The PDK used here is IHP SG13G2 with a modified .lib file: the timing, capacitance and power values were changed, while the .lef, .gds and wire RC files are unchanged. All results below are for the modified .lib, and differ from what the original PDK gives.

## src/rtl/div_pkg.sv

```systemverilog
// Shared types and defaults for the iterative restoring divider.
package div_pkg;

    localparam int DIV_WIDTH_DEFAULT = 32;

    typedef enum logic [1:0] {
        IDLE,
        RUN,
        DONE
    } div_state_t;

endpackage

```

## src/rtl/cla_sub.sv

```systemverilog
// WIDTH-bit subtractor a - b built as a + ~b + 1 over a parallel-prefix carry network.
module cla_sub
    import div_pkg::*;
#(
    parameter int WIDTH = DIV_WIDTH_DEFAULT + 1
) (
    input  logic [WIDTH-1:0] a_i,
    input  logic [WIDTH-1:0] b_i,
    output logic [WIDTH-1:0] diff_o,
    output logic             borrow_o
);

    localparam int unsigned N = WIDTH;

    logic [N-1:0] g;
    logic [N-1:0] p;
    logic [N-1:0] gk;
    logic [N-1:0] pk;

    assign g = a_i & ~b_i;
    assign p = a_i ^ ~b_i;

    // Carry-in of 1 is folded into bit 0, so gk[i] becomes the carry out of bit i.
    always_comb begin
        gk = {g[N-1:1], g[0] | p[0]};
        pk = p;
        for (int unsigned s = 1; s < N; s = s * 2) begin
            gk = gk | (pk & (gk << s));
            pk = pk & (pk << s);
        end
    end

    assign diff_o   = p ^ {gk[N-2:0], 1'b1};
    assign borrow_o = ~gk[N-1];

`ifdef FORMAL
    always_comb begin
        assert (diff_o == a_i - b_i);
        assert (borrow_o == (a_i < b_i));
    end
`endif

endmodule

```

## src/rtl/div_restoring.sv

```systemverilog
// Iterative unsigned restoring divider, one shift-and-subtract step per clock.
// Define DIV_ZERO_FAST_EN to finish a divide-by-zero one cycle after accept.
module div_restoring
    import div_pkg::*;
#(
    parameter int WIDTH = DIV_WIDTH_DEFAULT
) (
    input  logic             clk,
    input  logic             rst_n,
    input  logic             in_valid,
    output logic             in_ready,
    input  logic [WIDTH-1:0] dividend,
    input  logic [WIDTH-1:0] divisor,
    output logic             out_valid,
    input  logic             out_ready,
    output logic [WIDTH-1:0] quotient,
    output logic [WIDTH-1:0] remainder,
    output logic             div_by_zero
);

    localparam int CW = $clog2(WIDTH);
    localparam logic [CW-1:0] CNT_LAST = CW'(WIDTH - 1);

    div_state_t       state_q, state_d;
    logic [WIDTH-1:0] q_q, q_d;
    logic [WIDTH-1:0] d_q, d_d;
    logic [WIDTH:0]   r_q, r_d;
    logic [CW-1:0]    cnt_q, cnt_d;
    logic             dbz_q, dbz_d;
    logic [WIDTH-1:0] quo_q, quo_d;
    logic [WIDTH-1:0] rem_q, rem_d;
    logic             dbz_out_q, dbz_out_d;

    logic [WIDTH:0]   r_shift;
    logic [WIDTH:0]   diff;
    logic             borrow;
    logic             r_msb_unused;

    // The restore keeps R below D, so R's top bit never reaches the next shift.
    assign r_shift      = {r_q[WIDTH-1:0], q_q[WIDTH-1]};
    assign r_msb_unused = r_q[WIDTH];

    cla_sub #(
        .WIDTH(WIDTH + 1)
    ) u_sub (
        .a_i     (r_shift),
        .b_i     ({1'b0, d_q}),
        .diff_o  (diff),
        .borrow_o(borrow)
    );

    always_comb begin
        state_d   = state_q;
        q_d       = q_q;
        d_d       = d_q;
        r_d       = r_q;
        cnt_d     = cnt_q;
        dbz_d     = dbz_q;
        quo_d     = quo_q;
        rem_d     = rem_q;
        dbz_out_d = dbz_out_q;

        case (state_q)
            IDLE: begin
                if (in_valid) begin
                    q_d     = dividend;
                    d_d     = divisor;
                    r_d     = '0;
                    cnt_d   = CNT_LAST;
                    dbz_d   = (divisor == '0);
                    state_d = RUN;
                end
            end
            RUN: begin
`ifdef DIV_ZERO_FAST_EN
                if (dbz_q) begin
                    // Dividend is still unshifted in Q on the first RUN cycle.
                    quo_d     = '1;
                    rem_d     = q_q;
                    dbz_out_d = 1'b1;
                    state_d   = DONE;
                end else begin
`else
                begin
`endif
                    q_d   = {q_q[WIDTH-2:0], ~borrow};
                    r_d   = borrow ? r_shift : diff;
                    cnt_d = cnt_q - 1'b1;
                    if (cnt_q == '0) begin
                        quo_d     = {q_q[WIDTH-2:0], ~borrow};
                        rem_d     = r_d[WIDTH-1:0];
                        dbz_out_d = dbz_q;
                        state_d   = DONE;
                    end
                end
            end
            DONE: begin
                if (out_ready) begin
                    state_d = IDLE;
                end
            end
            default: state_d = IDLE;
        endcase
    end

    always_ff @(posedge clk or negedge rst_n) begin
        if (!rst_n) begin
            state_q   <= IDLE;
            q_q       <= '0;
            d_q       <= '0;
            r_q       <= '0;
            cnt_q     <= '0;
            dbz_q     <= 1'b0;
            quo_q     <= '0;
            rem_q     <= '0;
            dbz_out_q <= 1'b0;
        end else begin
            state_q   <= state_d;
            q_q       <= q_d;
            d_q       <= d_d;
            r_q       <= r_d;
            cnt_q     <= cnt_d;
            dbz_q     <= dbz_d;
            quo_q     <= quo_d;
            rem_q     <= rem_d;
            dbz_out_q <= dbz_out_d;
        end
    end

    assign in_ready    = (state_q == IDLE);
    assign out_valid   = (state_q == DONE);
    assign quotient    = quo_q;
    assign remainder   = rem_q;
    assign div_by_zero = dbz_out_q;

endmodule

```

## config.mk

```make
export PLATFORM = ihp-sg13g2
export DESIGN_NAME = div_restoring
export DESIGN_NICKNAME = d
export VERILOG_FILES = /design/src/rtl/div_pkg.sv /design/src/rtl/cla_sub.sv /design/src/rtl/div_restoring.sv
export SDC_FILE = /design/constraint.sdc
export NUM_CORES = 1
export LEC_CHECK = 0
export ABC_AREA = 0
export BUFFER_PORTS_ARGS = -buffer_cell sg13g2_buf_2
export CORE_MARGIN = 30
export CORE_UTILIZATION = 45
export CTS_CLUSTER_SIZE = 4
export DETAILED_ROUTE_END_ITERATION = 12
export GPL_ROUTABILITY_DRIVEN = 0
export GPL_TIMING_DRIVEN = 0
export LIB_FILES = /design/modified/sg13g2_stdcell_typ_1p20V_25C.lib
export PLACE_DENSITY = 0.67
export SLEW_MARGIN = 20
export SYNTH_ARGS = -nofsm -noshare
export SYNTH_HDL_FRONTEND = slang
export SYNTH_SLANG_ARGS = --single-unit
```

## constraint.sdc

```tcl
create_clock -name clk -period 1.55 [get_ports clk]
set_input_delay 0.0775 -clock clk [delete_from_list [all_inputs] [get_ports clk]]
set_output_delay 0.0775 -clock clk [all_outputs]
set_load 0.1 [all_outputs]
```

## ihp-sg13g2_excerpts/config.mk

```make
# From ihp-sg13g2/config.mk (excerpt)
# A value set with ?= is a default, which the design's own settings replace.
export DONT_USE_CELLS += \
sg13g2_lgcp_1 \
sg13g2_sighold \
sg13g2_slgcp_1 \
sg13g2_dfrbp_2
export CORE_MARGIN ?= 17.5
export PLACE_DENSITY ?= 0.65
export MIN_ROUTING_LAYER    ?= Metal2
export MAX_ROUTING_LAYER    ?= Metal5
```

## ihp-sg13g2_excerpts/tech.lef

```lef
# From ihp-sg13g2/lef/sg13g2_tech.lef (excerpt)
LAYER Metal1
  TYPE ROUTING ;
  DIRECTION HORIZONTAL ;
  PITCH 0.42 ;
  WIDTH 0.16 ;
END Metal1
LAYER Metal2
  TYPE ROUTING ;
  DIRECTION VERTICAL ;
  PITCH 0.48 ;
  WIDTH 0.20 ;
END Metal2
LAYER Metal3
  TYPE ROUTING ;
  DIRECTION HORIZONTAL ;
  PITCH 0.42 ;
  WIDTH 0.20 ;
END Metal3
LAYER Metal4
  TYPE ROUTING ;
  DIRECTION VERTICAL ;
  PITCH 0.48 ;
  WIDTH 0.20 ;
END Metal4
LAYER Metal5
  TYPE ROUTING ;
  DIRECTION HORIZONTAL ;
  PITCH 0.42 ;
  WIDTH 0.20 ;
END Metal5
# From ihp-sg13g2/lef/sg13g2_stdcell.lef (excerpt)
SITE CoreSite
  CLASS CORE ;
  SIZE 0.48 BY 3.78 ;
END CoreSite
```

## ihp-sg13g2_excerpts/setRC.tcl

```tcl
# From ihp-sg13g2/setRC.tcl (excerpt)
# kohm/um and pF/um, for estimates until the routed wires are extracted.
set_layer_rc -layer Metal2 -resistance 2.53519E-03 -capacitance 1.69121E-04
set_layer_rc -layer Metal3 -resistance 1.54329E-03 -capacitance 1.82832E-04
set_layer_rc -layer Metal4 -resistance 6.31424E-04 -capacitance 1.66454E-04
set_layer_rc -layer Metal5 -resistance 6.84051E-04 -capacitance 8.57431E-05
set_wire_rc -signal -resistance 2.07259E-03 -capacitance 1.73072E-04
set_wire_rc -clock -resistance 2.48603E-03 -capacitance 1.44812E-04
```

## ihp-sg13g2_excerpts/modified/cells.lib

```liberty
/* Modified .lib (not the original IHP SG13G2 values) */
/* An excerpt, not the whole library; the values are the modified ones that the flow read. Cells:
   for some kinds of gate, the type with the most instances after synthesis of run 1. Some cells of
   the worst setup path after synthesis of run 1 are included. Some of that path's arcs have their
   delay table, with only the index points near the path's slews and loads. Of an arc's conditions,
   only those that set its delay on the path are kept. Further tables are examples, with their first
   few index points only. Other cells, attributes and tables are omitted. */
/* /design/modified/sg13g2_stdcell_typ_1p20V_25C.lib (modified) */
library (sg13g2_stdcell_typ_1p20V_25C) {
  delay_model : table_lookup;
  capacitive_load_unit (1,pf);
  leakage_power_unit : "1pW";
  time_unit : "1ns";
  voltage_unit : "1V";
  input_threshold_pct_fall : 50;
  input_threshold_pct_rise : 50;
  nom_voltage : 1.2;
  output_threshold_pct_fall : 50;
  output_threshold_pct_rise : 50;
  slew_lower_threshold_pct_fall : 20;
  slew_lower_threshold_pct_rise : 20;
  slew_upper_threshold_pct_fall : 80;
  slew_upper_threshold_pct_rise : 80;
  power_lut_template (POWER_7x7ds1) {
    variable_1 : input_transition_time;
    variable_2 : total_output_net_capacitance;
  }
  lu_table_template (TIMING_DELAY_7x7ds1) {
    variable_1 : input_net_transition;
    variable_2 : total_output_net_capacitance;
  }
  power_lut_template (passive_POWER_7x1ds1) {
    variable_1 : input_transition_time;
  }
  cell (sg13g2_a21oi_1) {
    area : 9.072;
    cell_leakage_power : 61.8176;
    pin (Y) {
      direction : "output";
      function : "!((A1*A2)+B1)";
      max_capacitance : 0.3;
    }
    pin (A1) {
      direction : "input";
      capacitance : 0.00334545;
      rise_capacitance : 0.00331437;
      fall_capacitance : 0.00337653;
    }
    pin (A2) {
      direction : "input";
      capacitance : 0.00338493;
      rise_capacitance : 0.00343636;
      fall_capacitance : 0.00333351;
    }
    pin (B1) {
      direction : "input";
      capacitance : 0.0031949;
      rise_capacitance : 0.00327317;
      fall_capacitance : 0.00311665;
    }
  }
  cell (sg13g2_a221oi_1) {
    area : 14.5152;
    pin (Y) {
      direction : "output";
      function : "!((A1*A2)+(B1*B2)+C1)";
      max_capacitance : 0.3;
      timing () {
        related_pin : "A2";
        timing_sense : negative_unate;
        timing_type : combinational;
        when : "(A1 * !B1 * !B2 * !C1)";
        cell_fall (TIMING_DELAY_7x7ds1) {
          index_1 ("0.0966, 0.174");
          index_2 ("0.001, 0.0234, 0.039");
          values ( \
            "0.0901613, 0.196514, 0.263609", \
            "0.114315, 0.230597, 0.299658" \
          );
        }
      }
    }
    pin (A1) {
      direction : "input";
      capacitance : 0.00329287;
      rise_capacitance : 0.00326479;
      fall_capacitance : 0.00332095;
    }
    pin (A2) {
      direction : "input";
      capacitance : 0.00333274;
      rise_capacitance : 0.00338634;
      fall_capacitance : 0.00327915;
    }
    pin (B1) {
      direction : "input";
      capacitance : 0.00324623;
      rise_capacitance : 0.00323699;
      fall_capacitance : 0.00325546;
    }
    pin (B2) {
      direction : "input";
      capacitance : 0.00335285;
      rise_capacitance : 0.00342463;
      fall_capacitance : 0.00328109;
    }
    pin (C1) {
      direction : "input";
      capacitance : 0.00317005;
      rise_capacitance : 0.00325604;
      fall_capacitance : 0.00308406;
    }
  }
  cell (sg13g2_and2_1) {
    area : 9.072;
    cell_leakage_power : 74.3094;
    pin (X) {
      direction : "output";
      function : "(A*B)";
      max_capacitance : 0.3;
      timing () {
        related_pin : "A";
        timing_sense : positive_unate;
        timing_type : combinational;
        cell_rise (TIMING_DELAY_7x7ds1) {
          index_1 ("0.0186, 0.0966");
          index_2 ("0.001, 0.0234");
          values ( \
            "0.0543639, 0.110767", \
            "0.0807595, 0.137961" \
          );
        }
      }
    }
    pin (A) {
      direction : "input";
      capacitance : 0.00195777;
      rise_capacitance : 0.00195916;
      fall_capacitance : 0.00195637;
    }
    pin (B) {
      direction : "input";
      capacitance : 0.00195281;
      rise_capacitance : 0.00199391;
      fall_capacitance : 0.00191171;
    }
  }
  cell (sg13g2_buf_1) {
    area : 7.2576;
    cell_leakage_power : 99.2853;
    pin (X) {
      direction : "output";
      function : "A";
      max_capacitance : 0.3;
    }
    pin (A) {
      direction : "input";
      capacitance : 0.00187861;
      rise_capacitance : 0.00190297;
      fall_capacitance : 0.00185426;
    }
  }
  cell (sg13g2_buf_4) {
    area : 14.5152;
    pin (X) {
      direction : "output";
      function : "A";
      max_capacitance : 1.2;
      timing () {
        related_pin : "A";
        timing_sense : positive_unate;
        timing_type : combinational;
        cell_fall (TIMING_DELAY_7x7ds1) {
          index_1 ("0.0186, 0.0966, 0.174");
          index_2 ("0.001, 0.0936");
          values ( \
            "0.0355934, 0.0721882", \
            "0.0569117, 0.0940813", \
            "0.0709792, 0.109338" \
          );
        }
      }
    }
    pin (A) {
      direction : "input";
      capacitance : 0.00307278;
      rise_capacitance : 0.00320314;
      fall_capacitance : 0.00294244;
    }
  }
  cell (sg13g2_dfrbpq_1) {
    area : 48.9888;
    cell_leakage_power : 260.363;
    pin (Q) {
      direction : "output";
      function : "IQ";
      max_capacitance : 0.3;
      timing () {
        related_pin : "CLK";
        timing_sense : non_unate;
        timing_type : rising_edge;
        cell_rise (TIMING_DELAY_7x7ds1) {
          index_1 ("0.0186, 0.0966");
          index_2 ("0.001, 0.0234");
          values ( \
            "0.161001, 0.228203", \
            "0.199699, 0.267493" \
          );
        }
      }
    }
    pin (CLK) {
      direction : "input";
      capacitance : 0.00307434;
      rise_capacitance : 0.00329598;
      fall_capacitance : 0.00281577;
      internal_power () {
        rise_power (passive_POWER_7x1ds1) {
          index_1 ("0.0186, 0.0966");
          values ( \
            "0.015576, 0.0150313" \
          );
        }
      }
    }
    pin (D) {
      direction : "input";
      capacitance : 0.00157578;
      rise_capacitance : 0.00156458;
      fall_capacitance : 0.00158699;
    }
    pin (RESET_B) {
      direction : "input";
      capacitance : 0.00564619;
      rise_capacitance : 0.00565721;
      fall_capacitance : 0.005637;
    }
    ff (IQ,IQN) {
      clear : "RESET_B'";
      clocked_on : "CLK";
      next_state : "D";
    }
  }
  cell (sg13g2_inv_1) {
    area : 5.4432;
    cell_leakage_power : 40.9521;
    pin (Y) {
      direction : "output";
      function : "!(A)";
      max_capacitance : 0.3;
      timing () {
        related_pin : "A";
        timing_sense : negative_unate;
        timing_type : combinational;
        cell_rise (TIMING_DELAY_7x7ds1) {
          index_1 ("0.0186, 0.0966, 0.174");
          index_2 ("0.001, 0.0234, 0.039");
          values ( \
            "0.0191252, 0.0789541, 0.119167", \
            "0.0370451, 0.118462, 0.160278", \
            "0.0459971, 0.149758, 0.19645" \
          );
        }
      }
    }
    pin (A) {
      direction : "input";
      capacitance : 0.0028101;
      rise_capacitance : 0.00286082;
      fall_capacitance : 0.0027594;
    }
  }
  cell (sg13g2_mux2_1) {
    area : 18.144;
    cell_leakage_power : 157.657;
    pin (X) {
      direction : "output";
      function : "(!S*A0)+(S*A1)";
      max_capacitance : 0.3;
      timing () {
        related_pin : "A0";
        timing_sense : positive_unate;
        timing_type : combinational;
        cell_rise (TIMING_DELAY_7x7ds1) {
          index_1 ("0.0186, 0.0966");
          index_2 ("0.001, 0.0234, 0.039");
          values ( \
            "0.0474351, 0.0898365, 0.116489", \
            "0.068758, 0.111359, 0.138069" \
          );
        }
      }
    }
    pin (A0) {
      direction : "input";
      capacitance : 0.00283616;
      rise_capacitance : 0.00287947;
      fall_capacitance : 0.00279284;
    }
    pin (A1) {
      direction : "input";
      capacitance : 0.0029423;
      rise_capacitance : 0.00298544;
      fall_capacitance : 0.00289917;
    }
    pin (S) {
      direction : "input";
      capacitance : 0.00515132;
      rise_capacitance : 0.00519852;
      fall_capacitance : 0.00510411;
    }
  }
  cell (sg13g2_nand2_1) {
    area : 7.2576;
    cell_leakage_power : 47.9349;
    pin (Y) {
      direction : "output";
      function : "!(A*B)";
      max_capacitance : 0.3;
      internal_power () {
        related_pin : "B";
        rise_power (POWER_7x7ds1) {
          index_1 ("0.0186, 0.0966");
          index_2 ("0.001, 0.0234, 0.039");
          values ( \
            "0.00178388, 0.0019188, 0.00189623", \
            "0.00164437, 0.00179431, 0.00179907" \
          );
        }
      }
    }
    pin (A) {
      direction : "input";
      capacitance : 0.00222217;
      rise_capacitance : 0.00225428;
      fall_capacitance : 0.00219005;
    }
    pin (B) {
      direction : "input";
      capacitance : 0.00229315;
      rise_capacitance : 0.00238394;
      fall_capacitance : 0.00220235;
    }
  }
  cell (sg13g2_nand4_1) {
    area : 10.8864;
    pin (Y) {
      direction : "output";
      function : "!(A*B*C*D)";
      max_capacitance : 0.3;
      timing () {
        related_pin : "D";
        timing_sense : negative_unate;
        timing_type : combinational;
        cell_fall (TIMING_DELAY_7x7ds1) {
          index_1 ("0.0186, 0.0966");
          index_2 ("0.001, 0.0234");
          values ( \
            "0.0547512, 0.172187", \
            "0.071804, 0.19139" \
          );
        }
      }
    }
    pin (A) {
      direction : "input";
      capacitance : 0.00221069;
      rise_capacitance : 0.0022349;
      fall_capacitance : 0.00218648;
    }
    pin (B) {
      direction : "input";
      capacitance : 0.00231796;
      rise_capacitance : 0.00239237;
      fall_capacitance : 0.00224354;
    }
    pin (C) {
      direction : "input";
      capacitance : 0.00233238;
      rise_capacitance : 0.00241658;
      fall_capacitance : 0.00224818;
    }
    pin (D) {
      direction : "input";
      capacitance : 0.00230949;
      rise_capacitance : 0.00240338;
      fall_capacitance : 0.00221561;
    }
  }
  cell (sg13g2_nor2_1) {
    area : 7.2576;
    cell_leakage_power : 51.4126;
    pin (Y) {
      direction : "output";
      function : "!(A+B)";
      max_capacitance : 0.3;
    }
    pin (A) {
      direction : "input";
      capacitance : 0.00319271;
      rise_capacitance : 0.00316279;
      fall_capacitance : 0.00322264;
    }
    pin (B) {
      direction : "input";
      capacitance : 0.00306501;
      rise_capacitance : 0.00314241;
      fall_capacitance : 0.00298761;
    }
  }
  cell (sg13g2_nor3_1) {
    area : 9.072;
    pin (Y) {
      direction : "output";
      function : "!(A+B+C)";
      max_capacitance : 0.3;
      timing () {
        related_pin : "A";
        timing_sense : negative_unate;
        timing_type : combinational;
        cell_rise (TIMING_DELAY_7x7ds1) {
          index_1 ("0.0186, 0.0966");
          index_2 ("0.001, 0.0234");
          values ( \
            "0.0606456, 0.217726", \
            "0.0808486, 0.239357" \
          );
        }
      }
    }
    pin (A) {
      direction : "input";
      capacitance : 0.00316153;
      rise_capacitance : 0.00311864;
      fall_capacitance : 0.00320441;
    }
    pin (B) {
      direction : "input";
      capacitance : 0.00317337;
      rise_capacitance : 0.00316328;
      fall_capacitance : 0.00318347;
    }
    pin (C) {
      direction : "input";
      capacitance : 0.0030437;
      rise_capacitance : 0.00312499;
      fall_capacitance : 0.00296241;
    }
  }
  cell (sg13g2_o21ai_1) {
    area : 9.072;
    cell_leakage_power : 124.107;
    pin (Y) {
      direction : "output";
      function : "!((A1+A2)*B1)";
      max_capacitance : 0.3;
      timing () {
        related_pin : "A1";
        timing_sense : negative_unate;
        timing_type : combinational;
        cell_rise (TIMING_DELAY_7x7ds1) {
          index_1 ("0.0186, 0.0966");
          index_2 ("0.001, 0.0234");
          values ( \
            "0.0561469, 0.187847", \
            "0.0800926, 0.215067" \
          );
        }
      }
      internal_power () {
        related_pin : "B1";
        rise_power (POWER_7x7ds1) {
          index_1 ("0.0186, 0.0966");
          index_2 ("0.001, 0.0234, 0.039");
          values ( \
            "0.00215767, 0.00281199, 0.00280227", \
            "0.00196227, 0.00251127, 0.00256092" \
          );
        }
      }
    }
    pin (A1) {
      direction : "input";
      capacitance : 0.00316926;
      rise_capacitance : 0.00325633;
      fall_capacitance : 0.00308218;
    }
    pin (A2) {
      direction : "input";
      capacitance : 0.00314016;
      rise_capacitance : 0.00331589;
      fall_capacitance : 0.00296444;
    }
    pin (B1) {
      direction : "input";
      capacitance : 0.00301705;
      rise_capacitance : 0.00310164;
      fall_capacitance : 0.00293246;
    }
  }
  cell (sg13g2_or3_1) {
    area : 12.7008;
    pin (X) {
      direction : "output";
      function : "(A+B+C)";
      max_capacitance : 0.3;
      timing () {
        related_pin : "A";
        timing_sense : positive_unate;
        timing_type : combinational;
        cell_rise (TIMING_DELAY_7x7ds1) {
          index_1 ("0.0186, 0.0966, 0.174");
          index_2 ("0.001, 0.0234");
          values ( \
            "0.0555185, 0.113689", \
            "0.0906801, 0.14919", \
            "0.114586, 0.174035" \
          );
        }
      }
    }
    pin (A) {
      direction : "input";
      capacitance : 0.00217915;
      rise_capacitance : 0.00218804;
      fall_capacitance : 0.00217027;
    }
    pin (B) {
      direction : "input";
      capacitance : 0.00212321;
      rise_capacitance : 0.00215408;
      fall_capacitance : 0.00209234;
    }
    pin (C) {
      direction : "input";
      capacitance : 0.00201859;
      rise_capacitance : 0.00209949;
      fall_capacitance : 0.0019377;
    }
  }
  cell (sg13g2_or4_1) {
    area : 14.5152;
    cell_leakage_power : 70.7421;
    pin (X) {
      direction : "output";
      function : "(A+B+C+D)";
      max_capacitance : 0.3;
    }
    pin (A) {
      direction : "input";
      capacitance : 0.00217379;
      rise_capacitance : 0.00218486;
      fall_capacitance : 0.00216273;
    }
    pin (B) {
      direction : "input";
      capacitance : 0.00209761;
      rise_capacitance : 0.00212709;
      fall_capacitance : 0.00206813;
    }
    pin (C) {
      direction : "input";
      capacitance : 0.00207009;
      rise_capacitance : 0.00211291;
      fall_capacitance : 0.00202727;
    }
    pin (D) {
      direction : "input";
      capacitance : 0.00200112;
      rise_capacitance : 0.00208872;
      fall_capacitance : 0.00191353;
    }
  }
  cell (sg13g2_xnor2_1) {
    area : 14.5152;
    cell_leakage_power : 155.814;
    pin (Y) {
      direction : "output";
      function : "!(A^B)";
      max_capacitance : 0.3;
      timing () {
        related_pin : "A";
        timing_sense : positive_unate;
        timing_type : combinational;
        when : "B";
        cell_rise (TIMING_DELAY_7x7ds1) {
          index_1 ("0.0186, 0.0966");
          index_2 ("0.001, 0.0234");
          values ( \
            "0.0685493, 0.132449", \
            "0.0976754, 0.162501" \
          );
        }
      }
    }
    pin (A) {
      direction : "input";
      capacitance : 0.004385;
      rise_capacitance : 0.00441088;
      fall_capacitance : 0.00435911;
    }
    pin (B) {
      direction : "input";
      capacitance : 0.00396888;
      rise_capacitance : 0.0039855;
      fall_capacitance : 0.00395227;
    }
  }
}
```

Results with the modified .lib:
## Word-level counts from Yosys, hierarchy flattened

Index checks and enable logic that the tools add are counted.

- Add/sub/neg operators: 1
- Equality and inequality tests: 5
- Muxes and demuxes: 11
- Bitwise operators: 22
- Reduce and logical (&&, ||, !) cells: 8

Operator list:

| kind | count |
|---|---|
| $and 33x33->33 | 12 |
| $or 33x33->33 | 6 |
| $pmux 32 s2 | 2 |
| $mux 32 | 3 |
| $not 32->33 | 1 |
| $xor 33x33->33 | 1 |
| $logic_not 32->1 | 1 |
| $xor 32x32->32 | 1 |
| $pmux 5 s2 | 1 |
| $mux 2 | 3 |
| $pmux 2 s3 | 1 |
| $reduce_and 2->1 | 3 |
| $logic_not 5->1 | 1 |
| $mux 5 | 1 |
| $sub 5x1->5 const B | 1 |
| $ne 2x2->1 const B | 2 |
| $reduce_and 3->1 | 1 |
| $eq 2x1->1 const B | 1 |
| $eq 2x2->1 const B | 1 |
| $logic_not 2->1 | 1 |
| $ne 2x1->1 const B | 1 |
| $reduce_bool 2->1 | 1 |
| $or 1x1->1 | 1 |

- Flip-flop bits (word level): 169
- Input bits: 68
- Output and inout port bits: 67
- Logic and storage cells: 56

## Depth between registers and ports, before layout

Gate-level depths: netlist of run 1.

- Word-level depth: 18
- Depth in mapped cells: 15
- Depth with buffers taken out: 11

## Cells and area by module

Synthesis of run 1 repeated with hierarchy kept, for this count alone.

- Cell total of the unflattened synthesis: 817
- Area total of the unflattened synthesis: 16,221.2 um^2

By module, submodules not included:

| module | instances | cells each | area each (um^2) | seq. area each (um^2) |
|---|---|---|---|---|
| div_restoring | 1 | 507 | 13,173.1 | 8,279.1 |
| cla_sub | 1 | 310 | 3,048.1 | 0.0 |

## Worst setup path before layout of run 1

No wires, ideal clock.

- Path kind: register -> register
- Start point: register d_q[8]
- End point: register r_q[31]
- Library setup time: 126 ps
- Arrival: 1,496 ps
- Required time: 1,424 ps
- Path slack: -72 ps
- Cell stages (with the launch flop): 14
- Buffers on the path: 2
- Clock period less this slack: 1,622 ps
- Cell sequence: dfrbpq_1 -> buf_16 -> xnor2_1 -> nand4_1 -> or4_1 -> nor3_1 -> or3_1 -> o21ai_1 -> buf_4 -> o21ai_1 -> a221oi_1 -> or2_1 -> a221oi_1 -> o21ai_1

- Cells in the longest elaborated chain, start to end: 15
- Elaborated cells between the ends (all ways): 23
- Classes of those cells: mux (2); bitwise (21)

RTL lines:

| element | RTL line | text |
|---|---|---|
| start, declared | div_restoring.sv:26 | `logic [WIDTH-1:0] d_q, d_d;` |
| start signal, assigned | div_restoring.sv:110 | `d_q <= '0;` |
| start signal, assigned | div_restoring.sv:120 | `d_q <= d_d;` |
| $not 32->33 * | cla_sub.sv:20, cla_sub.sv:21 |  |
| $xor 33x33->33 | cla_sub.sv:21 | `assign p = a_i ^ ~b_i;` |
| $and 33x33->33 | cla_sub.sv:28 | `gk = gk \| (pk & (gk << s));` |
| $or 33x33->33 | cla_sub.sv:28 |  |
| $and 33x33->33 | cla_sub.sv:28 |  |
| $or 33x33->33 | cla_sub.sv:28 |  |
| $and 33x33->33 | cla_sub.sv:28 |  |
| $or 33x33->33 (2 in series) | cla_sub.sv:28 |  |
| $and 33x33->33 | cla_sub.sv:28 |  |
| $or 33x33->33 | cla_sub.sv:28 |  |
| $or 33x33->33 * | cla_sub.sv:28 |  |
| $xor 32x32->32 | cla_sub.sv:33 | `assign diff_o = p ^ {gk[N-2:0], 1'b1};` |
| $mux 32 * | div_restoring.sv:87 | `r_d = borrow ? r_shift : diff;` |
| $pmux 32 s2 * | div_restoring.sv:63 | `case (state_q)` |
| end signal, assigned | div_restoring.sv:121 | `r_q <= r_d;` |
| end, declared | div_restoring.sv:27 | `logic [WIDTH:0] r_q, r_d;` |

Mark *: on every way between the ends. The rest lies on a longest branch, timed or not.
A chain may end at the register's enable or synchronous reset.

## Worst setup path in the final report of run 1

- Start point: register d_q[4]
- End point: register r_q[25]

- Cells in the longest elaborated chain, start to end: 14
- Elaborated cells between the ends (all ways): 23
- Classes of those cells: mux (2); bitwise (21)

RTL lines:

| element | RTL line |
|---|---|
| $not 32->33 * | cla_sub.sv:20, cla_sub.sv:21 |
| $xor 33x33->33 | cla_sub.sv:21 |
| $and 33x33->33, on equally long branches | cla_sub.sv:28, cla_sub.sv:29 |
| $or 33x33->33 / $and 33x33->33 (equally long branches) | cla_sub.sv:28 |
| $or 33x33->33 | cla_sub.sv:28 |
| $and 33x33->33 | cla_sub.sv:28 |
| $or 33x33->33 | cla_sub.sv:28 |
| $or 33x33->33 / $and 33x33->33 (equally long branches) | cla_sub.sv:28 |
| $and 33x33->33 / $or 33x33->33 (equally long branches) | cla_sub.sv:28 |
| $or 33x33->33 / $and 33x33->33 (equally long branches) | cla_sub.sv:28 |
| $or 33x33->33 * | cla_sub.sv:28 |
| $xor 32x32->32 / $or 33x33->33 (equally long branches) | cla_sub.sv:33, cla_sub.sv:28 |
| $mux 32 * | div_restoring.sv:87 |
| $pmux 32 s2 * | div_restoring.sv:63 |

Marks and branches as above.

## Cells and area after synthesis of run 1, for the excerpt's cell types

Cells by type:

| library cell | count | total area (um^2) |
|---|---|---|
| dfrbpq_1 | 169 | 8,279.1 |
| o21ai_1 | 157 | 1,424.3 |
| nand2_1 | 135 | 979.8 |
| buf_1 | 91 | 660.4 |
| a21oi_1 | 66 | 598.8 |
| mux2_1 | 52 | 943.5 |
| and2_1 | 47 | 426.4 |
| xnor2_1 | 46 | 667.7 |
| inv_1 | 38 | 206.8 |
| nor2_1 | 37 | 268.5 |
| nor3_1 | 34 | 308.4 |
| nand4_1 | 26 | 283.0 |
| a221oi_1 | 16 | 232.2 |
| or4_1 | 10 | 145.2 |
| or3_1 | 8 | 101.6 |
| buf_4 | 7 | 101.6 |
| types not in the excerpt (17) | 201 | 2,281.6 |
| all cells | 1,140 | 17,909.1 |

## Worst setup path after synthesis of run 1, arc by arc

No wires, ideal clock.

- Path kind: register -> register
- Launch clock arrival: 0.0000 ns

Arc by arc:

| library cell | pins | edges | input slew (ns) | load capacitance (pF) | arc delay (ns) |
|---|---|---|---|---|---|
| dfrbpq_1 | CLK -> Q | rise -> rise | 0.0000 | 0.0144 | 0.1919 |
| buf_16 | A -> X | rise -> rise | 0.0706 | 0.0167 | 0.0480 |
| xnor2_1 | A -> Y | rise -> rise | 0.0118 | 0.0024 | 0.0700 |
| nand4_1 | D -> Y | rise -> fall | 0.0468 | 0.0085 | 0.1003 |
| or4_1 | B -> X | fall -> fall | 0.0867 | 0.0063 | 0.1935 |
| nor3_1 | A -> Y | fall -> rise | 0.0453 | 0.0053 | 0.0980 |
| or3_1 | A -> X | rise -> rise | 0.0872 | 0.0033 | 0.0923 |
| o21ai_1 | A1 -> Y | rise -> fall | 0.0241 | 0.0029 | 0.0475 |
| buf_4 | A -> X | fall -> fall | 0.0322 | 0.0152 | 0.0449 |
| o21ai_1 | A1 -> Y | fall -> rise | 0.0155 | 0.0163 | 0.1453 |
| a221oi_1 | A2 -> Y | rise -> fall | 0.1638 | 0.0117 | 0.1661 |
| or2_1 | A -> X | fall -> fall | 0.1304 | 0.0072 | 0.1285 |
| a221oi_1 | B1 -> Y | fall -> rise | 0.0358 | 0.0031 | 0.1226 |
| o21ai_1 | B1 -> Y | rise -> fall | 0.1108 | 0.0016 | 0.0474 |

- Arrival: 1.4963 ns
- Required time: 1.4238 ns
- Path slack: -0.0725 ns

Results with the modified .lib:
==> results of run 1 <==
Yosys cell counts:
library cell,instances
inv_1,38
inv_2,1
a21oi_1,66
or3_1,8
buf_4,7
or2_1,5
nor2b_2,3
a21oi_2,2
xor2_1,8
and4_1,3
buf_8,10
nor4_1,26
nor2_1,37
o21ai_1,157
nor3_1,34
or4_1,10
a221oi_1,16
mux2_1,52
nand4_1,26
dfrbpq_1,169
buf_1,91
nand2b_1,26
and3_1,2
and2_1,47
nand3_1,36
a21o_1,15
nand2_1,135
nor2b_1,29
a22oi_1,23
xnor2_1,46
nand2b_2,2
buf_16,2
buf_2,8
final cells by class:
cell class	count	area share (%)
inverters	39	0.9834
flip-flops and latches	169	35.95
clock buffers	58	7.088
repair buffers	344	14.10
multi-input cells	814	36.79
plain buffers	115	5.090
stage by stage:
step | cell area [um^2] | setup slack [ns] | std cells
2_1_floorplan | 17920 | -0.0007371 | 1140
3_3_place_gp | 19130 | -0.3499 | 1274
3_5_place_dp | 19770 | -0.5075 | 1362
4_1_cts | 22510 | -0.1453 | 1498
5_1_grt | 23060 | -0.2658 | 1539
6_report | 23060 | -0.1833 | 1539
registers in the layout, summed over array words and instances (netlist names):
name	flops
div_by_zero	1
q_q	32
d_q	32
quotient	32
r_q	32
remainder	32
state_q	2
dbz_q	1
cnt_q	5
worst reg2reg max path, delay by kind of cell (launching register included):
kind	cells	stage delay (ns)
AO/OA/AOI/OAI	6	0.70
buffers and inverters	6	0.30
AND/OR/NAND/NOR	5	0.46
flip-flops	1	0.16
placed cells by master, fill, tap and decap left out, drive strengths merged:
| master | netlist | layout |
|---|---|---|
| nand3 | 36 | 36 |
| nand2 | 135 | 135 |
| nor2 | 37 | 37 |
| nor2b | 32 | 32 |
| xnor2 | 46 | 46 |
| dfrbpq | 169 | 169 |
| and2 | 47 | 47 |
| nand4 | 26 | 26 |
| inv | 39 | 39 |
| mux2 | 52 | 52 |
| or4 | 10 | 10 |
| and3 | 2 | 2 |
| o21ai | 157 | 157 |
| nand2b | 28 | 28 |
| or2 | 5 | 5 |
| nor3 | 34 | 34 |
| a21oi | 68 | 68 |
| xor2 | 8 | 8 |
| and4 | 3 | 3 |
| a22oi | 23 | 23 |
| buf | 118 | 517 |
| nor4 | 26 | 26 |
| a21o | 15 | 15 |
| a221oi | 16 | 16 |
| or3 | 8 | 8 |
kinds of logic (layout without fill, tap and decap cells):
| logic type | Yosys count | after routing |
|---|---|---|
| AO/OA/AOI/OAI | 279 | 279 |
| XOR/XNOR | 54 | 54 |
| buffers and inverters | 157 | 556 |
| flip-flops | 169 | 169 |
| multiplexers | 52 | 52 |
| AND/OR/NAND/NOR | 429 | 429 |
repair_timing:
action	CTS	global route
setup endpoints to repair	66	66
pin swaps	104	88
setup buffers	80	60
resized for setup	87	48
routing by layer:
layer / wire, um / part of all wire [%] / vias up / GRT usage, %
Metal3: 21640 / 45 / 355 / 14.84
Metal4: 2871 / 5.9 / 8 / 0.7175
Metal1: - / - / 4874 / -
Metal5: 114 / 0.23 / - / 0
Metal2: 23920 / 49 / 4566 / 21.51
final timing paths:
| kind | startpoint | end |
|---|---|---|
| max in group asynchronous | rst_n | quotient[23] |
| min reg2reg | remainder[4] | remainder[4] |
| max | d_q[4] | r_q[25] |
| min in group asynchronous | rst_n | remainder[31] |
| min | divisor[27] | d_q[27] |
| max reg2reg | d_q[4] | r_q[25] |
power groups by stage:
stage / Clock [mW] / Combinational, mW / Sequential [mW]
after floorplan: 0 / 7.62 / 14.2
after global placement: 0 / 11.5 / 12.7
after detailed placement: 0 / 11.9 / 12.7
after CTS: 5.10 / 13.7 / 12.7
after global routing: 5.30 / 15.9 / 12.8
final: 5.10 / 14.9 / 12.7
==> results_dict.tcl, run 1 <==
set metrics [dict create \
    status "complete, but fails checks" \
    violations "max-fanout violations, negative setup slack" \
    totalNegativeSetupSlack_ns -8.800 \
    syn_to_final_growth_pct 28.77 \
    drv_cap 0 \
    clock_path_buffers 3 \
    finalPower_mw 32.63 \
    rsz0062_at_grt "true" \
    critPathKind "flip-flop to flip-flop" \
    finalWirelength_um 48550 \
    r2r_cells 17 \
    synth_cell_types 33 \
    rows 52 \
    fin_nets 1600 \
    dieArea_mm2 0.06734 \
    drv_slew 0 \
    critPathTopFamily "compound AO/OA/AOI/OAI gates" \
    track_usage_pct 9.082 \
    leakage_nw 989.1 \
    slew_headroom_pct 84.44 \
    combPwrFrac_pct 45.6 \
    drcViolationCount 0 \
    setup_ws_ns -0.1833 \
    fill_cells 2005 \
    cts_tree "done" \
    reg2reg_slack_ns -0.18 \
    synth_warnings 1 \
    clkLatencyLatePin_ns 0.18 \
    min_period_ns 1.733 \
    syn_area_mm2 0.01791 \
    yosys-top-cells-area "dfrbpq_1 46%, o21ai_1 8.0%, nand2_1 5.5%, mux2_1 5.3%, xnor2_1 3.7%" \
    setup_viol 66 \
    grt_max_degree 17 \
    clk_pin_slew_ns 0.02 \
    numPortBuffers 134 \
    diodes 0 \
    p_int_mw 22.74 \
    seq_area_mm2 0.008292 \
    syn_nets 1208 \
    arrival_ns 1.79 \
    worstHoldPathCells 3 \
    yosys.area_share.simple_pct 21.23 \
    drv_fanout 1 \
    io_pins 135 \
    required_ns 1.61 \
    wl_per_cell_um 31.55 \
    max_freq_ghz 0.5769 \
    fin_util_pct 58.90 \
    ctsHtreeMaxLevel 5 \
    crit_cells 17 \
    hold_slack_ns 0.01917 \
    grt_pass1_vias 9542 \
    fin_crit_sh_pct 111.8 \
    synth_mux_area_share_pct 5.268 \
    clkPwrFrac_pct 15.6 \
    root_buffer "buf_8" \
    critical-path-max-stage-delay_ns 0.21 \
    synth_xor_area_share_pct 4.377 \
    layout-drive-gt1-share_pct 22.29 \
    endpoint_kind "flip-flop" \
    ys_seq_elements 169 \
    synth_top_area_cell "dfrbpq_1" \
    dpl.hpwl_um 36290 \
    numCtsBuffers 49 \
    initial_utilization_pct 45.74 \
    antenna_found_initial 0 \
    hold_viol 0 \
    grt_remaining_overflow 0 \
    cts.sinks 169 \
    crit_path_top_delay_cell "a221oi_1" \
    critPathMaxFanout 8 \
    synth_top_area_share_pct 46.23 \
    drt_iter0_markers 763 \
    clock_skew_ns 0.007323 \
    worst_pin_slew_ns 0.3902 \
    vias 9803 \
    core_area_mm2 0.03915 \
    p_switching_mw 9.891 \
    synth_compound_area_share_pct 15.21 \
    taps 0 \
    hold_buffers 0 \
    setup.worst_path.start_class "flip-flop" \
    synth.avg_cell_area_um2 15.71 \
    synth_comb_area_leader "simple AND/OR/NAND/NOR gates" \
    vdd_drop_max_uv 22670 \
    via_per_inst 6.370 \
    p_seq_share_pct 38.8 \
    path_cells "buf_2 > nand2b_2 > a221oi_1 > nor3_2 > o21ai_1 > or3_1 > o21ai_1 > buf_4 > a21o_1 > a21o_1 > buf_8 > buf_16 > buf_8 > nand2_2 > buf_8 > o21ai_1 > or4_1" \
    die_y_um 259.5 \
    synthCells 1140 \
    ant_nets 0 \
    cp_num_buf_inv 6 \
    hold_path_class "input pin to flip-flop" \
    fp.dieW_um 259.5 \
    grt_pass1_wl_um 70550 \
    multiInputGateArea_mm2 0.008484 \
    firstDrtPassIters 4 \
    p_sw_share_pct 30.31 \
    ys_seq_area_share_pct 46.23 \
    p_per_area_mw_per_mm2 1415 \
]
Note: power is estimated with default switching activity, not from simulation.
==> run 2: changes to the inputs <==
- CORE_UTILIZATION: 45 -> 50
- PLACE_DENSITY: 0.67 -> 0.74
Results with the modified .lib:
==> run 2 against run 1 <==
Against the previous run: the run still ends with max-fanout violations, negative setup slack unresolved; count of clock-buffer cells in the layout unchanged; fmax grew 1.1%; flip-flop and latch count did not move; die area shrank 7.7%; core utilization is 4.9 points higher; wire length is 1.4% lower; worst hold slack better by 0.0027 ns; clock skew hardly changed; sequential share of layout area increased by 0.49 points; combinational power hardly changed; clock power is essentially flat; sequential power barely moved; critical endpoint is now r_q[22]; highest routed layer unchanged.
==> results_dict.tcl, run 2 (synthesis gave the netlist of run 1 again) <==
set metrics [dict create \
    cpMostUsedCell "a221oi_1" \
    dp_cells 1361 \
    grt_pass1_wl_um 70550 \
    io_pins 135 \
    wl_per_cell_um 31.61 \
    vias 10020 \
    critPathMaxFanout 5 \
    hold_slack_ns 0.02189 \
    totalNegativeSetupSlack_ns -7.632 \
    vdd_drop_max_uv 44190 \
    finalInstanceArea_mm2 0.02275 \
    wl_metal2_um 22570 \
    critPathKind "flip-flop to flip-flop" \
    fill_cells 1786 \
    r2r_cells 15 \
    numPortBuffers 134 \
    worstReg2RegStart "r_q[1]" \
    status "complete, but fails checks" \
    path_cells "inv_2 > a221oi_1 > a21oi_2 > buf_1 > o21ai_1 > buf_2 > a22oi_1 > a221oi_1 > buf_2 > buf_1 > or3_1 > nand3_1 > a221oi_1 > nor4_2 > nand3_1" \
    taps 0 \
    hold_path_class "input pin to flip-flop" \
    reg2reg_slack_ns -0.16 \
    required_ns 1.61 \
    drv_cap 0 \
    dpl-instance-area_mm2 0.01976 \
    clkLatencyLatePin_ns 0.18 \
    dpl.hpwl_um 35780 \
    drcViolationCount 0 \
    grt_pass1_vias 9621 \
    ant_nets 0 \
    fin_cells 1514 \
    core_area_mm2 0.03565 \
    die_y_um 249.3 \
    violations "max-fanout violations, negative setup slack" \
    cts.sinks 169 \
    critical-path-max-stage-delay_ns 0.24 \
    crit_path_top_delay_cell "a221oi_1" \
    ctsHtreeMaxLevel 5 \
    initial_utilization_pct 50.23 \
    drt_iter0_markers 757 \
    worst_pin_slew_ns 0.3542 \
    p_per_area_mw_per_mm2 1422 \
    layout_commonest_cell "buf_1" \
    track_usage_pct 9.916 \
    slew_headroom_pct 85.87 \
    top_layer_used "Metal5" \
    rows 50 \
    crit_end "r_q[22]" \
    root_buffer "buf_8" \
    mostFrequentLayoutCells "212 x buf_1, 187 x buf_2, 162 x dfrbpq_1" \
    drv_fanout 1 \
    max_freq_ghz 0.5834 \
    rsz0062_at_grt "true" \
    grt_remaining_overflow 0 \
    wl_metal3_um 21250 \
    fin_nets 1575 \
    setup.worst_path.start_class "flip-flop" \
    hold_buffers 0 \
    leakage_nw 803.3 \
    syn_to_final_growth_pct 27.03 \
    arrival_ns 1.77 \
    startpoint "r_q[1]" \
    fin_crit_sh_pct 110.6 \
    drv_slew 0 \
    firstDrtPassIters 5 \
    grt_max_degree 17 \
    antenna_found_initial 0 \
    hold_viol 0 \
    wl_metal4_um 3978 \
    dieArea_mm2 0.06213 \
    via_per_inst 6.621 \
    setup_ws_ns -0.1642 \
    clk_pin_slew_ns 0.02 \
    clock_path_buffers 3 \
    finalWirelength_um 47850 \
    numCtsBuffers 49 \
    setup_viol 66 \
    cts_tree "done" \
    clock_skew_ns 0.007510 \
    pre_cts_ws_ns -0.5122 \
    r2r_end "r_q[22]" \
    min_period_ns 1.714 \
    fin_util_pct 63.81 \
    layout-drive-gt1-share_pct 22.19 \
    diodes 0 \
    fp.dieW_um 249.3 \
    endpoint_kind "flip-flop" \
    finalPower_mw 32.35 \
]
[run 2: cell types whose count changed in the layout (fill, tap and decap cells not counted), moves of 2 or more]
cell,previous run,this run
buf_1,229,212
buf_8,62,56
nand2_1,134,132
nand2_2,1,3
nor2_1,33,35
nor2_2,4,2
nor3_1,30,28
nor3_2,4,6
nor4_1,17,19
nor4_2,9,7
[run 2: timing repair]
action / 4_1_cts / 5_1_grt
pin swaps: 98 / 72
resized for setup: 86 / 37
endpoints found under the hold margin: 0 / 0
endpoints found under the setup margin: 66 / 66
setup buffers: 61 / 45
[run 2: worst min-delay path by stage]
stage	startpoint	endpoint	slack, ns	cells past startpoint
floorplan	divisor[10]	d_q[10]	0.16	2
global placement	divisor[27]	d_q[27]	0.20	3
finish	divisor[7]	d_q[7]	0.02	3
detailed placement	divisor[27]	d_q[27]	0.20	3
CTS	divisor[27]	d_q[27]	0.001	3
global route	divisor[19]	d_q[19]	0.01	2
[run 2: cell type report]
class                           instances  area (um^2)  share of cell area (%)
Inverter                               39        237.7                   1.045
Sequential cell                       169         8292                   36.45
Clock buffer                           58         1635                   7.186
Buffer                                117         1221                   5.367
Multi-Input combinational cell        814         8481                   37.28
Timing Repair Buffer                  317         2885                   12.68
[run 2: critical path, delay by kind of cell, from the launching register on]
kind | cells | cell delay (ns)
flops | 1 | 0.21
buf+inv | 5 | 0.29
compound gates | 6 | 0.85
simple gates | 4 | 0.25
[run 2: layer usage]
metal   up-vias  GRT usage, %
Metal4        6         1.046
Metal1     4824             -
Metal2     4637         23.92
Metal5        -             0
Metal3      557         15.66
[run 2: power breakdown]
group / switching, mW / total [mW] / internal [mW]
Clock: 1.46 / 5.08 / 3.62
Sequential: 0.562 / 12.7 / 12.1
Combinational: 7.82 / 14.6 / 6.76
Total: 9.84 / 32.3 / 22.5
==> run 3: changes to the inputs <==
- RECOVER_POWER: not set -> 100
Results with the modified .lib:
==> run 3 against run 2 <==
Against the previous run: flip-flop and latch count stayed put; the flow still finishes with violations (max-fanout violations, negative setup slack); sequential share of layout area rose by 0.24 points; worst hold slack worse by 0.0034 ns; clock skew about the same; highest routed layer unchanged; critical path depth is 4 higher; sequential power barely moved; wire length is 0.16% lower; non-clock buffer count unchanged; die area is the same; setup slack lost 0.0036 ns.
==> results_dict.tcl, run 3 (synthesis gave the netlist of run 1 again) <==
set metrics [dict create \
    cts_tree "done" \
    via_per_inst 6.593 \
    violations "max-fanout violations, negative setup slack" \
    critical-path-max-stage-delay_ns 0.19 \
    hold_buffers 0 \
    dieArea_mm2 0.06213 \
    finalPower_mw 32.22 \
    leakage_nw 801.3 \
    drv_fanout 1 \
    mostFrequentLayoutCells "282 x buf_1, 162 x dfrbpq_1, 157 x o21ai_1" \
    drt_iter0_markers 828 \
    ant_nets 0 \
    required_ns 1.60 \
    hold_path_class "input pin to flip-flop" \
    clock_skew_ns 0.007858 \
    layout-drive-gt1-share_pct 17.57 \
    io_pins 135 \
    syn_to_final_growth_pct 26.21 \
    diodes 0 \
    grt_pass1_wl_um 70550 \
    min_period_ns 1.718 \
    cts.sinks 169 \
    path_cells "nor2b_2 > buf_2 > o21ai_1 > a21oi_2 > buf_2 > nor3_2 > or3_1 > o21ai_1 > buf_4 > a21o_1 > a21oi_1 > buf_2 > buf_8 > buf_16 > buf_16 > buf_1 > o21ai_1 > a21o_1 > nand4_1" \
    critPathKind "flip-flop to flip-flop" \
    vias 9982 \
    setup.worst_path.start_class "flip-flop" \
    clock_path_buffers 3 \
    arrival_ns 1.76 \
    critPathMaxFanout 6 \
    rsz0062_at_grt "true" \
    root_buffer "buf_8" \
    crit_path_top_delay_cell "dfrbpq_2" \
    initial_utilization_pct 50.23 \
    critPathTopFamily "compound AO/OA/AOI/OAI gates" \
    clkLatencyLatePin_ns 0.19 \
    taps 0 \
    finalWirelength_um 47770 \
    grt_max_degree 17 \
    p_per_area_mw_per_mm2 1425 \
    grt_pass1_vias 9621 \
    endpoint_kind "flip-flop" \
    firstDrtPassIters 5 \
    track_usage_pct 9.916 \
    dpl-instance-area_mm2 0.01976 \
    slew_headroom_pct 87.37 \
    clk_pin_slew_ns 0.02 \
    numCtsBuffers 49 \
    fin_crit_sh_pct 110.8 \
    fin_util_pct 63.40 \
    dpl.hpwl_um 35780 \
    finalInstanceArea_mm2 0.02260 \
    rows 50 \
    drcViolationCount 0 \
    grt_remaining_overflow 0 \
    cp_num_buf_inv 8 \
    vdd_drop_max_uv 44170 \
    hold_viol 0 \
    hold_slack_ns 0.01845 \
    drv_cap 0 \
    max_freq_ghz 0.5821 \
    drv_slew 0 \
    fin_nets 1575 \
    antenna_found_initial 0 \
    setup_ws_ns -0.1678 \
    core_area_mm2 0.03565 \
    setup_viol 66 \
    status "complete, but fails checks" \
    fp.dieW_um 249.3 \
    die_y_um 249.3 \
    worst_pin_slew_ns 0.3168 \
    layout_commonest_cell "buf_1" \
    numPortBuffers 134 \
    ctsHtreeMaxLevel 5 \
    wl_per_cell_um 31.55 \
]
[run 3: cell types whose count changed in the layout (fill, tap and decap cells not counted)]
cell   change
buf_2     -68
buf_1     +70
buf_8      -1
buf_4      -1
[run 3: repair_timing]
item,CTS,global route
setup buffers,61,45
resized for setup,86,37
endpoints found under the setup margin,66,66
pin swaps,98,72
[run 3: final timing paths]
check | startpoint | to | slack, ns | cells past startpoint
setup reg to reg | d_q[0] | r_q[30] | -0.17 | 19
hold / removal | divisor[27] | d_q[27] | 0.02 | 3
hold reg to reg | quotient[0] | quotient[0] | 0.26 | 2
min in group asynchronous | rst_n | remainder[19] | 0.19 | 2
setup / recovery | d_q[0] | r_q[30] | -0.17 | 19
max in group asynchronous | rst_n | quotient[17] | 0.95 | 5
[run 3: per-layer routing]
layer | global-route usage [%] | routed length (um) | part of all wire (%) | vias to the layer above
Metal1 | - | - | - | 4818
Metal5 | 0 | 17 | 0.036 | -
Metal3 | 15.66 | 21250 | 44 | 537
Metal4 | 1.046 | 4094 | 8.6 | 6
Metal2 | 23.92 | 22410 | 47 | 4621
[run 3: through the flow]
step | TNS, ns | instances | worst slack (ns)
after CTS | -6.404 | 1480 | -0.1315
after global placement | -29.17 | 1274 | -0.3305
final | -7.783 | 1514 | -0.1678
after global routing | -11.73 | 1514 | -0.2229
after floorplan | -0.0007371 | 1140 | -0.0007371
after detailed placement | -22.68 | 1361 | -0.5122
[run 3: power breakdown]
part	internal (mW)	switching (mW)
sequential	12.1	0.554
clock	3.62	1.46
combinational	6.63	7.83
[run 3: final cells by class]
type / count / area (um^2)
buffer: 117 / 1198
clock buffer: 58 / 1635
fill: 1825 / 13050
inverter: 39 / 237.7
multi-input combinational: 814 / 8481
sequential: 169 / 8292
timing repair buffer: 317 / 2762
[run 3: worst reg2reg max path, delay by kind of cell (launching register included)]
kind,cells,stage delay [ns]
flops,1,0.19
simple gates,4,0.32
buf+inv,8,0.41
compound gates,7,0.67
